[config.mk]
export PLATFORM = asap7
export DESIGN_NAME = rx_fifo_buffer
export DESIGN_NICKNAME = d
export VERILOG_FILES = /design/src/rtl/rx_fifo_buffer.sv
export SDC_FILE = /design/constraint.sdc
export NUM_CORES = 1
export LEC_CHECK = 0
export BUFFER_PORTS_ARGS = -buffer_cell BUFx2_ASAP7_75t_R
export CORE_MARGIN = 3
export CORE_UTILIZATION = 45
export CORNER = BC
export CTS_BUF_LIST = BUFx8_ASAP7_75t_R
export CTS_CLUSTER_DIAMETER = 5
export DETAILED_ROUTE_END_ITERATION = 8
export GPL_ROUTABILITY_DRIVEN = 0
export SYNTH_ARGS = -nofsm -noshare
export SYNTH_HDL_FRONTEND = slang
export SYNTH_SLANG_ARGS = --single-unit
[constraint.sdc]
# times in ps, capacitances in fF
create_clock -name clk -period 510 [get_ports clk]
set_input_delay 102 -clock clk [delete_from_list [all_inputs] [get_ports clk]]
set_output_delay 102 -clock clk [all_outputs]
set_load 0.5 [all_outputs]
[src/rtl/rx_fifo_buffer.sv]
// Receive-side FIFO between the UART receiver and the host: edge-qualified capture with clr_rda ack,
// rd_en pop, occupancy and sticky overflow. Define RX_FIFO_FWFT_EN for first-word fall-through reads.
module rx_fifo_buffer #(
    parameter int DEPTH = 8,
    parameter int WIDTH = 8
) (
    input  logic                   clk,
    input  logic                   reset,
    input  logic [WIDTH-1:0]       receiver_buffer,
    input  logic                   RDA,
    output logic                   clr_rda,
    input  logic                   rd_en,
    output logic [WIDTH-1:0]       rd_data,
    output logic                   rd_valid,
    output logic                   empty,
    output logic                   full,
    output logic [$clog2(DEPTH):0] count,
    output logic                   overflow,
    input  logic                   clr_ovf
);

    localparam int PW = $clog2(DEPTH);
    localparam int CW = PW + 1;

    logic [WIDTH-1:0] mem [DEPTH];
    logic [PW-1:0]    wr_ptr;
    logic [PW-1:0]    rd_ptr;
    logic             rda_q;
    logic             wr_evt;
    logic             pop_ok;
    logic             wr_ok;

    assign empty  = (count == '0);
    assign full   = (count == CW'(DEPTH));
    assign wr_evt = RDA & ~rda_q;
    assign pop_ok = rd_en & ~empty;
    // A pop in the same cycle frees the slot, so a write at full is still accepted.
    assign wr_ok  = wr_evt & (~full | pop_ok);

    // NOTE: state registers use non-blocking assignments so every flop samples pre-edge values.
    always_ff @(posedge clk or negedge reset) begin
        if (!reset) begin
            rda_q    <= 1'b0;
            clr_rda  <= 1'b0;
            wr_ptr   <= '0;
            rd_ptr   <= '0;
            count    <= '0;
            overflow <= 1'b0;
        end else begin
            rda_q   <= RDA;
            clr_rda <= wr_evt;
            if (wr_ok)  wr_ptr <= wr_ptr + PW'(1);
            if (pop_ok) rd_ptr <= rd_ptr + PW'(1);
            case ({wr_ok, pop_ok})
                2'b10:   count <= count + CW'(1);
                2'b01:   count <= count - CW'(1);
                default: count <= count;
            endcase
            if (wr_evt && !wr_ok) overflow <= 1'b1;
            else if (clr_ovf)     overflow <= 1'b0;
        end
    end

    // NOTE: storage has no reset; its contents are meaningless until written.
    always_ff @(posedge clk) begin
        if (wr_ok) mem[wr_ptr] <= receiver_buffer;
    end

`ifdef RX_FIFO_FWFT_EN
    assign rd_data  = empty ? '0 : mem[rd_ptr];
    assign rd_valid = ~empty;
`else
    always_ff @(posedge clk or negedge reset) begin
        if (!reset) begin
            rd_valid <= 1'b0;
            rd_data  <= '0;
        end else begin
            rd_valid <= pop_ok;
            if (pop_ok) rd_data <= mem[rd_ptr];
        end
    end
`endif

endmodule
==> results of run 1 <==
layer usage:
layer | vias to the layer above | share of wire, % | GRT usage, % | wire length [um]
M2 | 2280 | 44 | 11.6 | 568
M4 | 32 | 7.9 | 1.74 | 101
M1 | 1580 | - | - | -
M6 | 0 | 0 | 0 | 0
M3 | 184 | 45 | 8.90 | 574
M7 | - | 0 | 0 | 0
M5 | 0 | 3.0 | 1.56 | 38
worst register-to-register path, delay by kind of cell (launching register included):
kind                   cells  stage delay, ps
DFF                        1             116
buffers and inverters      1              47
AOI/OAI and AO/OA          3              56
and+or+nand+nor            1              30
where the power goes:
part	leakage [uW]	switching, uW	internal (uW)	total [uW]
clock	0.00181	99.6	88.1	188
combinational	0.0217	250	290	540
sequential	0.0125	121	465	586
total	0.0360	470	843	1310
layout by cell type, fill, tap and decap left out, types with 4 or more instances in the layout:
master / count
XNOR2x2: 6
NAND2x1: 27
OA31x2: 8
AO22x1: 9
INVx1: 69
TIEHIx1: 22
AND3x1: 50
AO21x2: 20
DFFHQNx1: 64
NAND2x2: 5
AND2x2: 7
BUFx2: 29
INVx2: 4
OA21x2: 12
NOR2x1: 37
DFFASRHQNx1: 22
OA211x2: 13
AO21x1: 71
BUFx8: 9
through the flow:
stage | hold WS (ps) | instance area, um^2
6_report | 45.6 | 66.8
5_1_grt | 46.0 | 66.8
4_1_cts | 45.6 | 66.8
3_5_place_dp | 44.9 | 64.4
3_3_place_gp | 44.8 | 64.4
2_1_floorplan | 43.4 | 63.0
worst max path at each step:
stage	to	slack (ps)	cells past startpoint
5_1_grt	full	227	3
4_1_cts	full	233	3
6_report	full	233	3
3_3_place_gp	mem[2][1]	247	6
3_5_place_dp	mem[2][1]	243	6
2_1_floorplan	count[2]	270	7
kinds of logic after synthesis:
kind of cell / count (synthesis) / synth area share (%)
XOR/XNOR: 7 / 1.83
other: 1 / 0.0705
adder cells (fa/ha/maj): 1 / 0.329
buffers and inverters: 100 / 10.4
AND/OR/NAND/NOR: 135 / 20.2
AO/OA/AOI/OAI: 138 / 23.7
flip-flops: 86 / 43.5
cell type report:
| type | instances | area [um^2] | area share, % |
|---|---|---|---|
| Tie cell | 22 | 0.962 | 1.44 |
| Clock inverter | 7 | 0.802 | 1.20 |
| Clock buffer | 9 | 1.57 | 2.36 |
| Tap cell | 84 | 2.45 | 3.67 |
| Inverter | 72 | 3.21 | 4.80 |
| Timing Repair Buffer | 30 | 2.26 | 3.38 |
| Multi-Input combinational cell | 281 | 28.6 | 42.7 |
| Sequential cell | 86 | 27.0 | 40.4 |
flip-flops by register name, summed over array words and instances, names as in the netlist:
signal	cells
mem	64
wr_ptr	3
count	4
rd_valid	1
overflow	1
rda_q	1
rd_data	8
clr_rda	1
rd_ptr	3
==> metrics.txt, run 1 <==
Tcrit/Tclk final=54.2%; antenna viol nets, final=0; Hold Crit Depth=2; hpwl dp=908 um; row cnt=42; routed via count=~4100; Setup CP Type=reg -> out; HP Class=reg -> reg; worst endpoint required time=408 ps; min Tclk post-route=roughly 280 ps; top-count cell post-synth=AO21x1; Synthesis Warnings=1; Worst Max-Slew Pin Slew=198 ps; critical path endpoint category=output port; Worst setup SP type=flip-flop; htree depth=3; Core ar.=133 um^2; Worst Setup SP=count[0]; ys async rst share=25.6%; Slew Viols, Final=0; total power=~1300 uW; Avg Cell Area, Syn=0.133 um^2; Max VDD drop=0.00463 V; DRT Pass-1 Iters=2; synthesized area=62.1 um^2; area grow syn2layout=7.68%; endpoints failing setup=0; r2r startpoint=rd_ptr[0]; endpoints failing hold=0; global-route wire length before repair=1.94 mm; register bit total from synthesis=86; post-DR wirelength/cell=2.17 um; clock skew=3.07 ps; reg-to-reg endpoint=rd_data[1]; fmax=around 3600 MHz; die area=between 300 and 400 um^2; Yosys top cell area share=30.1%; grt ovf=0; cts bufs inserted=9; CP max stage cell=DFFASRHQNx1; post-cts gate resize count=0; synth unique cells=35; vias in the first global route=3628; slowest stage delay, CP=about 67 ps; fill cell count=between 700 and 800; proportion of layout cells with a drive suffix above 1=24.7%; placed insts=around 580; CP max FO=7; CP Cell Sequence=AND3x1 > AND2x2 > BUFx2; dpl ws=243 ps; Longest Clk Path Bufs=2; FF-to-FF path depth=5; Setup WS post-layout=~230 ps; setup slack, reg-to-reg=248 ps; via/cell ratio=6.90; CTS tree=built; Slew Limit Headroom=a little under two fifths; Initial Utilization=46.7%; Die X-Extent=17.7 um; die span in y=17.7 um; # hold bufs at CTS=0; Nets=516; Gate Count Post-Synth=between 400 and 500; worst-skew pair later-pin latency=43 ps; max cap viols=0; n_diodes=0; leading area contributor after synthesis=DFFHQNx1; 1st-iter DRT viols=126; RSZ-0062 raised after global routing=no; P per Cell Area=19700 nW/um^2; Post-CTS Setup Bufs=0; Core Util, Final=50.3%; critical path's top delay family=flip-flops; Reg clk slew, reported paths=14 ps; # IOs=30; min-delay src=mem[4][5]; WP buf/inv=1; clk root buf=BUFx8; setup TNS=0 ps; Worst Hold End=mem[4][5]; Port Buffers=29; Total GRT Usage=4.88%; dominant synthesized flop cell=DFFHQNx1; register area share after synthesis=between 40% and 50%; CTS Sinks=86; status=complete, no violations; Leakage=0.0360 uW; drt drc=0; routed wire length=~1.3 mm; largest net degree at the start of global routing=39; synth top area cells=DFFHQNx1 30%, DFFASRHQNx1 13%, AO21x1 10%, AND3x1 7.0%, NOR2x1 5.2%; top cells by instance count after synthesis=71 x AO21x1, 69 x INVx1, 64 x DFFHQNx1; CP Data Arrival Time=175 ps; Finished Layout Cells=591
No activity file was read; power rests on OpenSTA's default activity.
==> run 2, diff against run 1 <==
--- a/config.mk
+++ b/config.mk
@@ -5,6 +5,7 @@
 export SDC_FILE = /design/constraint.sdc
 export NUM_CORES = 1
 export LEC_CHECK = 0
+export ABC_AREA = 1
 export BUFFER_PORTS_ARGS = -buffer_cell BUFx2_ASAP7_75t_R
 export CORE_MARGIN = 3
 export CORE_UTILIZATION = 45
==> constraint.sdc (replaced) <==
# times in ps, capacitances in fF
create_clock -name clk -period 286 [get_ports clk]
set_input_delay 57.2 -clock clk [delete_from_list [all_inputs] [get_ports clk]]
set_output_delay 57.2 -clock clk [all_outputs]
set_load 0.5 [all_outputs]
==> run 2 against run 1 <==
Effect of this change:
- synthesized cell count grew 11%
- via count shrank 1.4%
- first-iteration DRC count shrank 50%
- non-clock buffer count grew 11
- power grew 97%
- synthesized area grew 5.7%
- sequential power grew 72%
- flip-flop and latch count is the same
- final cell count grew 11%
- final area grew 7.3%
- hold slack lost 30 ps
- critical endpoint is now mem[0][5]
==> metrics.txt, run 2 <==
proportion of layout cells with a drive suffix above 1=21.1% (was 24.7%); fmax=4270 MHz; worst endpoint required time=319 ps (was 408 ps); P per Cell Area=36100 nW/um^2 (was 19700 nW/um^2); Slew Limit Headroom=71.0% (was 38.0%); 1st-iter DRT viols=63 (was 126); via/cell ratio=6.15 (was 6.90); Longest Clk Path Bufs=2 (unchanged); die area=327 um^2 (was 315 um^2); Nets=577 (was 516); die span in y=18.1 um (was 17.7 um); dominant synthesized flop cell=DFFHQNx1 (unchanged); reg-to-reg endpoint=mem[0][5] (was rd_data[1]); Port Buffers=29 (unchanged); CTS Sinks=86 (unchanged); vias in the first global route=3826 (was 3628); endpoints failing hold=0 (unchanged); Tcrit/Tclk final=81.8%; most frequent cells in the layout=97 x NOR2x1, 83 x INVx1, 64 x DFFHQNx1, 44 x AOI21x1, 40 x AO21x1 (was 71 x AO21x1, 69 x INVx1, 64 x DFFHQNx1, 50 x AND3x1, 37 x NOR2x1); top-count cell post-synth=NOR2x1 (was AO21x1); routed via count=4020 (was 4076); RSZ-0062 raised after global routing=no (unchanged); ys async rst share=25.6% (unchanged); register bit total from synthesis=86 (unchanged); row cnt=43 (was 42); antenna viol nets, final=0 (unchanged); Core Util, Final=51.3% (was 50.3%); r2r startpoint=count[2] (was rd_ptr[0]); critical path endpoint category=flip-flop (was output port); Total GRT Usage=4.90% (was 4.88%); area grow syn2layout=9.32% (was 7.68%); Yosys top cell area share=28.5% (was 30.1%); largest net degree at the start of global routing=23 (was 39); max cap viols=0 (unchanged); Synthesis Warnings=1 (unchanged); global-route wire length before repair=2.00 mm (was 1.94 mm); drt drc=0 (unchanged); Worst Hold End=rda_q (was mem[4][5]); FF-to-FF path depth=7 (was 5); # hold bufs at CTS=0 (unchanged); min-delay src=RDA (was mem[4][5]); setup slack, reg-to-reg=52 ps (was 248 ps); Max VDD drop=0.00833 V (was 0.00463 V); n_diodes=0 (unchanged); synth top area cells=DFFHQNx1 28%, NOR2x1 13%, DFFASRHQNx1 13%, AOI21x1 7.8%, OA21x2 5.6% (was DFFHQNx1 30%, DFFASRHQNx1 13%, AO21x1 10%, AND3x1 7.0%, NOR2x1 5.2%); clk root buf=BUFx8 (unchanged); Worst setup SP type=flip-flop (unchanged); Routed M4 length=72 um (was 101 um); status=complete, no violations (unchanged); leading area contributor after synthesis=DFFHQNx1 (unchanged); Reg clk slew, reported paths=13 ps (was 14 ps); Setup CP Type=reg -> reg (was reg -> out); Slew Viols, Final=0 (unchanged); commonest non-fill, non-tap cell in the layout=NOR2x1 (was AO21x1); endpoints failing setup=0 (unchanged); Avg Cell Area, Syn=0.127 um^2 (was 0.133 um^2); Post-CTS Setup Bufs=0 (unchanged); Gate Count Post-Synth=518 (was 468); htree depth=3 (unchanged); top cells by instance count after synthesis=97 x NOR2x1, 82 x INVx1, 64 x DFFHQNx1 (was 71 x AO21x1, 69 x INVx1, 64 x DFFHQNx1); synthesized area=65.6 um^2 (was 62.1 um^2); Core ar.=140 um^2 (was 133 um^2); post-DR wirelength/cell=1.94 um (was 2.17 um); max FFs per register=64 (unchanged); M3 WL=631 um (was 574 um); HP Class=in -> reg (was reg -> reg); cts bufs inserted=9 (unchanged); hpwl dp=973 um (was 908 um); CTS tree=built (unchanged); Hold Crit Depth=1 (was 2); Leakage=0.0370 uW (was 0.0360 uW); routed wire length=1.27 mm (was 1.28 mm); DRT Pass-1 Iters=3 (was 2); post-cts gate resize count=0 (unchanged); M2 wire length=519 um (was 568 um); min Tclk post-route=around 230 ps; # IOs=30 (unchanged); setup TNS=0 ps (unchanged); grt ovf=0 (unchanged); Worst Max-Slew Pin Slew=92.7 ps (was 198 ps); register area share after synthesis=41.2% (was 43.5%); CP Data Arrival Time=267 ps (was 175 ps); clock skew=2.35 ps (was 3.07 ps); Die X-Extent=18.1 um (was 17.7 um); fill cell count=770 (was 704); CP max FO=15 (was 7); Top reg by flops=mem (unchanged); biggest regs=mem: 64 flops, rd_data: 8 flops, count: 4 flops (unchanged); Initial Utilization=46.9% (was 46.7%); synth unique cells=27 (was 35); worst-skew pair later-pin latency=41 ps (was 43 ps)
run 2: cell count changes after synthesis, sizes merged, moves of 20 or more:
| cell | previous run | this run |
|---|---|---|
| NOR2 | 37 | 99 |
| AND3 | 50 | 13 |
| OA21 | 12 | 36 |
| OAI21 | 2 | 22 |
| AO21 | 91 | 40 |
| AOI21 | 0 | 44 |
run 2: worst max path at each step:
stage | slack (ps) | cells after the start | start | to
after floorplan | 74 | 7 | count[2] | count[2]
after global placement | 52 | 7 | count[2] | mem[0][6]
after detailed placement | 48 | 7 | count[2] | mem[0][1]
after CTS | 52 | 7 | count[2] | mem[0][1]
after global routing | 41 | 7 | count[2] | mem[0][5]
final | 52 | 7 | count[2] | mem[0][5]
run 2: through the flow:
stage	power, uW	instances	setup slack (ps)	instance area (um^2)	hold WS [ps]
6_report	2580	654	52.0	71.7	16.0
5_1_grt	2690	654	40.9	71.7	13.2
4_1_cts	2610	654	52.1	71.7	13.9
3_5_place_dp	2260	638	48.4	69.3	44.7
3_3_place_gp	2250	638	52.4	69.3	44.2
2_1_floorplan	2090	539	74.5	66.5	40.3
run 2: layout make-up:
class,count,area [um^2],area share (%)
multi-input combinational,319,32.0,44.6
tap,86,2.51,3.50
clock inverter,4,0.248,0.346
sequential,86,27.0,37.7
clock buffer,12,2.10,2.93
tie,22,0.962,1.34
inverter,84,3.72,5.19
timing repair buffer,41,3.16,4.41
run 2: where the power goes:
part	internal [uW]	leakage, uW	switching (uW)
clock network	194	0.00197	160
registers	849	0.0121	160
logic	553	0.0229	668
run 2: cell families (layout without fill, tap and decap cells):
| kind of cell | count (synthesis) | in the layout | share of synthesized area [%] |
|---|---|---|---|
| fa+ha+maj | 1 | 1 | 0.311 |
| simple gates | 166 | 166 | 23.4 |
| buf+inv | 112 | 141 | 9.98 |
| flops | 86 | 86 | 41.2 |
| compound gates | 144 | 144 | 23.1 |
| other cells | 1 | 22 | 0.0667 |
| xor+xnor | 8 | 8 | 1.98 |
run 2: routing by layer:
metal  GRT usage, %  up-vias  part of all wire (%)
M1                -     1670                     -
M2             10.7     2186                    41
M3             9.79      127                    50
M4             1.51       37                   5.7
M5             1.82        0                   3.7
M6                0        0                     0
M7                0        -                     0
run 2: worst max-delay path, stage by stage, from the launching register on:
cell and delay, ps:
DFFASRHQNx1 60, NAND2x2 23, NOR2x2 14, AOI21x1 25, AND2x2 45, BUFx3 29
AOI21x1 9, NOR2x1 10
==> run 3, diff against run 2 <==
--- a/config.mk
+++ b/config.mk
@@ -5,7 +5,7 @@
 export SDC_FILE = /design/constraint.sdc
 export NUM_CORES = 1
 export LEC_CHECK = 0
-export ABC_AREA = 1
+export ABC_AREA = 0
 export BUFFER_PORTS_ARGS = -buffer_cell BUFx2_ASAP7_75t_R
 export CORE_MARGIN = 3
 export CORE_UTILIZATION = 45
==> constraint.sdc (replaced) <==
# times in ps, capacitances in fF
create_clock -name clk -period 230 [get_ports clk]
set_input_delay 46 -clock clk [delete_from_list [all_inputs] [get_ports clk]]
set_output_delay 46 -clock clk [all_outputs]
set_load 0.5 [all_outputs]
==> run 3 against run 2 <==
Effect of this change:
- final area is 6.2% lower
- register-to-register slack lost 21 ps
- first-iteration DRC count up 97%
- largest cell class unchanged
- critical path type is now reg -> out
- largest power group unchanged
- die area fell by 3.6%
==> metrics.txt, run 3 (synthesis results as in run 1) <==
min-delay src=RDA (unchanged); min Tclk post-route=217 ps; worst-skew pair later-pin latency=42 ps (was 41 ps); htree depth=3 (unchanged); dpl ws=21.0 ps (was 48.4 ps); clock skew=2.62 ps (was 2.35 ps); post-cts gate resize count=0 (unchanged); Core ar.=133 um^2 (was 140 um^2); CP max FO=6 (was 15); Post-CTS Setup Bufs=0 (unchanged); largest net degree at the start of global routing=41 (was 23); status=complete, no violations (unchanged); Port Buffers=29 (unchanged); HP Class=in -> reg (unchanged); # hold bufs at CTS=0 (unchanged); Nets=523 (was 577); biggest regs=mem: 64 flops, rd_data: 8 flops, count: 4 flops (unchanged); worst endpoint required time=184 ps (was 319 ps); Max VDD drop=0.0102 V (was 0.00833 V); Setup WS post-layout=13.0 ps (was 52.0 ps); post-DR wirelength/cell=2.01 um (was 1.94 um); vias in the first global route=3416 (was 3826); die area=315 um^2 (was 327 um^2); Worst Setup SP=count[0] (was count[2]); fmax=4610 MHz; area grow syn2layout=8.39% (was 9.32%); 1st-iter DRT viols=124 (was 63); DR top layer=M5 (unchanged); antenna viol nets, final=0 (unchanged); n_diodes=0 (unchanged); hpwl dp=871 um (was 973 um); most frequent cells in the layout=71 x AO21x1, 70 x INVx1, 64 x DFFHQNx1, 50 x AND3x1, 37 x NOR2x1 (was 97 x NOR2x1, 83 x INVx1, 64 x DFFHQNx1, 44 x AOI21x1, 40 x AO21x1); Worst Hold Slack=6.91 ps (was 16.0 ps); setup TNS=0 ps (unchanged); M3 WL=508 um (was 631 um); P per Cell Area=43400 nW/um^2 (was 36100 nW/um^2); Top reg by flops=mem (unchanged); Design Area, Final=67.3 um^2 (was 71.7 um^2); routed wire length=1.20 mm (was 1.27 mm); drt drc=0 (unchanged); clk root buf=BUFx8 (unchanged); Setup CP Type=reg -> out (was reg -> reg); cts bufs inserted=9 (unchanged); DRT Pass-1 Iters=3 (unchanged); via/cell ratio=6.63 (was 6.15); RSZ-0062 raised after global routing=no (unchanged); Longest Clk Path Bufs=2 (unchanged); Reg clk slew, reported paths=13 ps (about the same); Total GRT Usage=4.56% (was 4.90%); r2r startpoint=count[3] (was count[2]); total power=2920 uW (was 2580 uW); CP Data Arrival Time=171 ps (was 267 ps); Slew Viols, Final=0 (unchanged); die span in y=17.7 um (was 18.1 um); CTS tree=built (unchanged); placed cell areas=65.1 um^2 (was 69.3 um^2); Worst setup SP type=flip-flop (unchanged); endpoints failing hold=0 (unchanged); Routed M4 length=94 um (was 72 um); Die X-Extent=17.7 um (was 18.1 um); CTS Sinks=86 (unchanged); Tcrit/Tclk final=94.4%; Slew Limit Headroom=77.2% (was 71.0%); row cnt=42 (was 43); # IOs=30 (unchanged); proportion of layout cells with a drive suffix above 1=25.5% (was 21.1%); Worst Max-Slew Pin Slew=73.1 ps (was 92.7 ps); grt ovf=0 (unchanged); commonest non-fill, non-tap cell in the layout=AO21x1 (was NOR2x1); M2 wire length=554 um (was 519 um); Initial Utilization=46.7% (was 46.9%); global-route wire length before repair=1.84 mm (was 2.00 mm); Leakage=0.0365 uW (was 0.0370 uW); max FFs per register=64 (unchanged); max cap viols=0 (unchanged); endpoints failing setup=0 (unchanged); routed via count=3964 (was 4020); critical path endpoint category=output port (was flip-flop)
-- run 3: changes by cell type in the layout (fill, tap and decap cells not counted), moves of 24 or more --
cell,previous run,this run
NOR2x1,97,37
AND3x1,13,50
AO21x1,40,71
AOI21x1,44,0
OA21x2,36,12
-- run 3: layout make-up --
cell class	instances	area (um^2)
timing repair buffer	37	2.87
inverter	72	3.21
sequential	86	27.0
tap	84	2.45
clock buffer	10	1.75
fill	720	65.6
clock inverter	6	0.452
multi-input combinational	281	28.6
tie	22	0.962
-- run 3: path summary, 6_finish.rpt --
path	endpoint	slack (ps)	depth (start not counted)
max	full	13	4
min	rda_q	7	1
max reg2reg	count[2]	31	7
min reg2reg	mem[4][6]	45	2
max in group asynchronous	rd_data[7]	201	1
min in group asynchronous	count[2]	13	1
-- run 3: power by group --
| part | total (uW) | internal [uW] | switching, uW |
|---|---|---|---|
| clock | 420 | 210 | 210 |
| combinational | 1290 | 656 | 631 |
| sequential | 1210 | 1030 | 181 |
| total | 2920 | 1900 | 1020 |
-- run 3: metrics by stage --
stage / instances / util, %
after floorplan: 489 / -
after global placement: 582 / 49.0
final: 598 / 50.6
after CTS: 598 / 50.6
after detailed placement: 582 / 49.0
after global routing: 598 / 50.6
-- run 3: routing by layer --
metal | up-vias | GRT usage [%]
M1 | 1593 | -
M2 | 2153 | 11.8
M3 | 180 | 7.48
M4 | 38 | 1.38
M5 | 0 | 1.77
M6 | 0 | 0
M7 | - | 0
-- run 3: critical path: stages, from the launching register on --
cell         delay, ps
DFFASRHQNx1         52
BUFx3               23
AND3x1              25
AND2x2              17
BUFx2               12
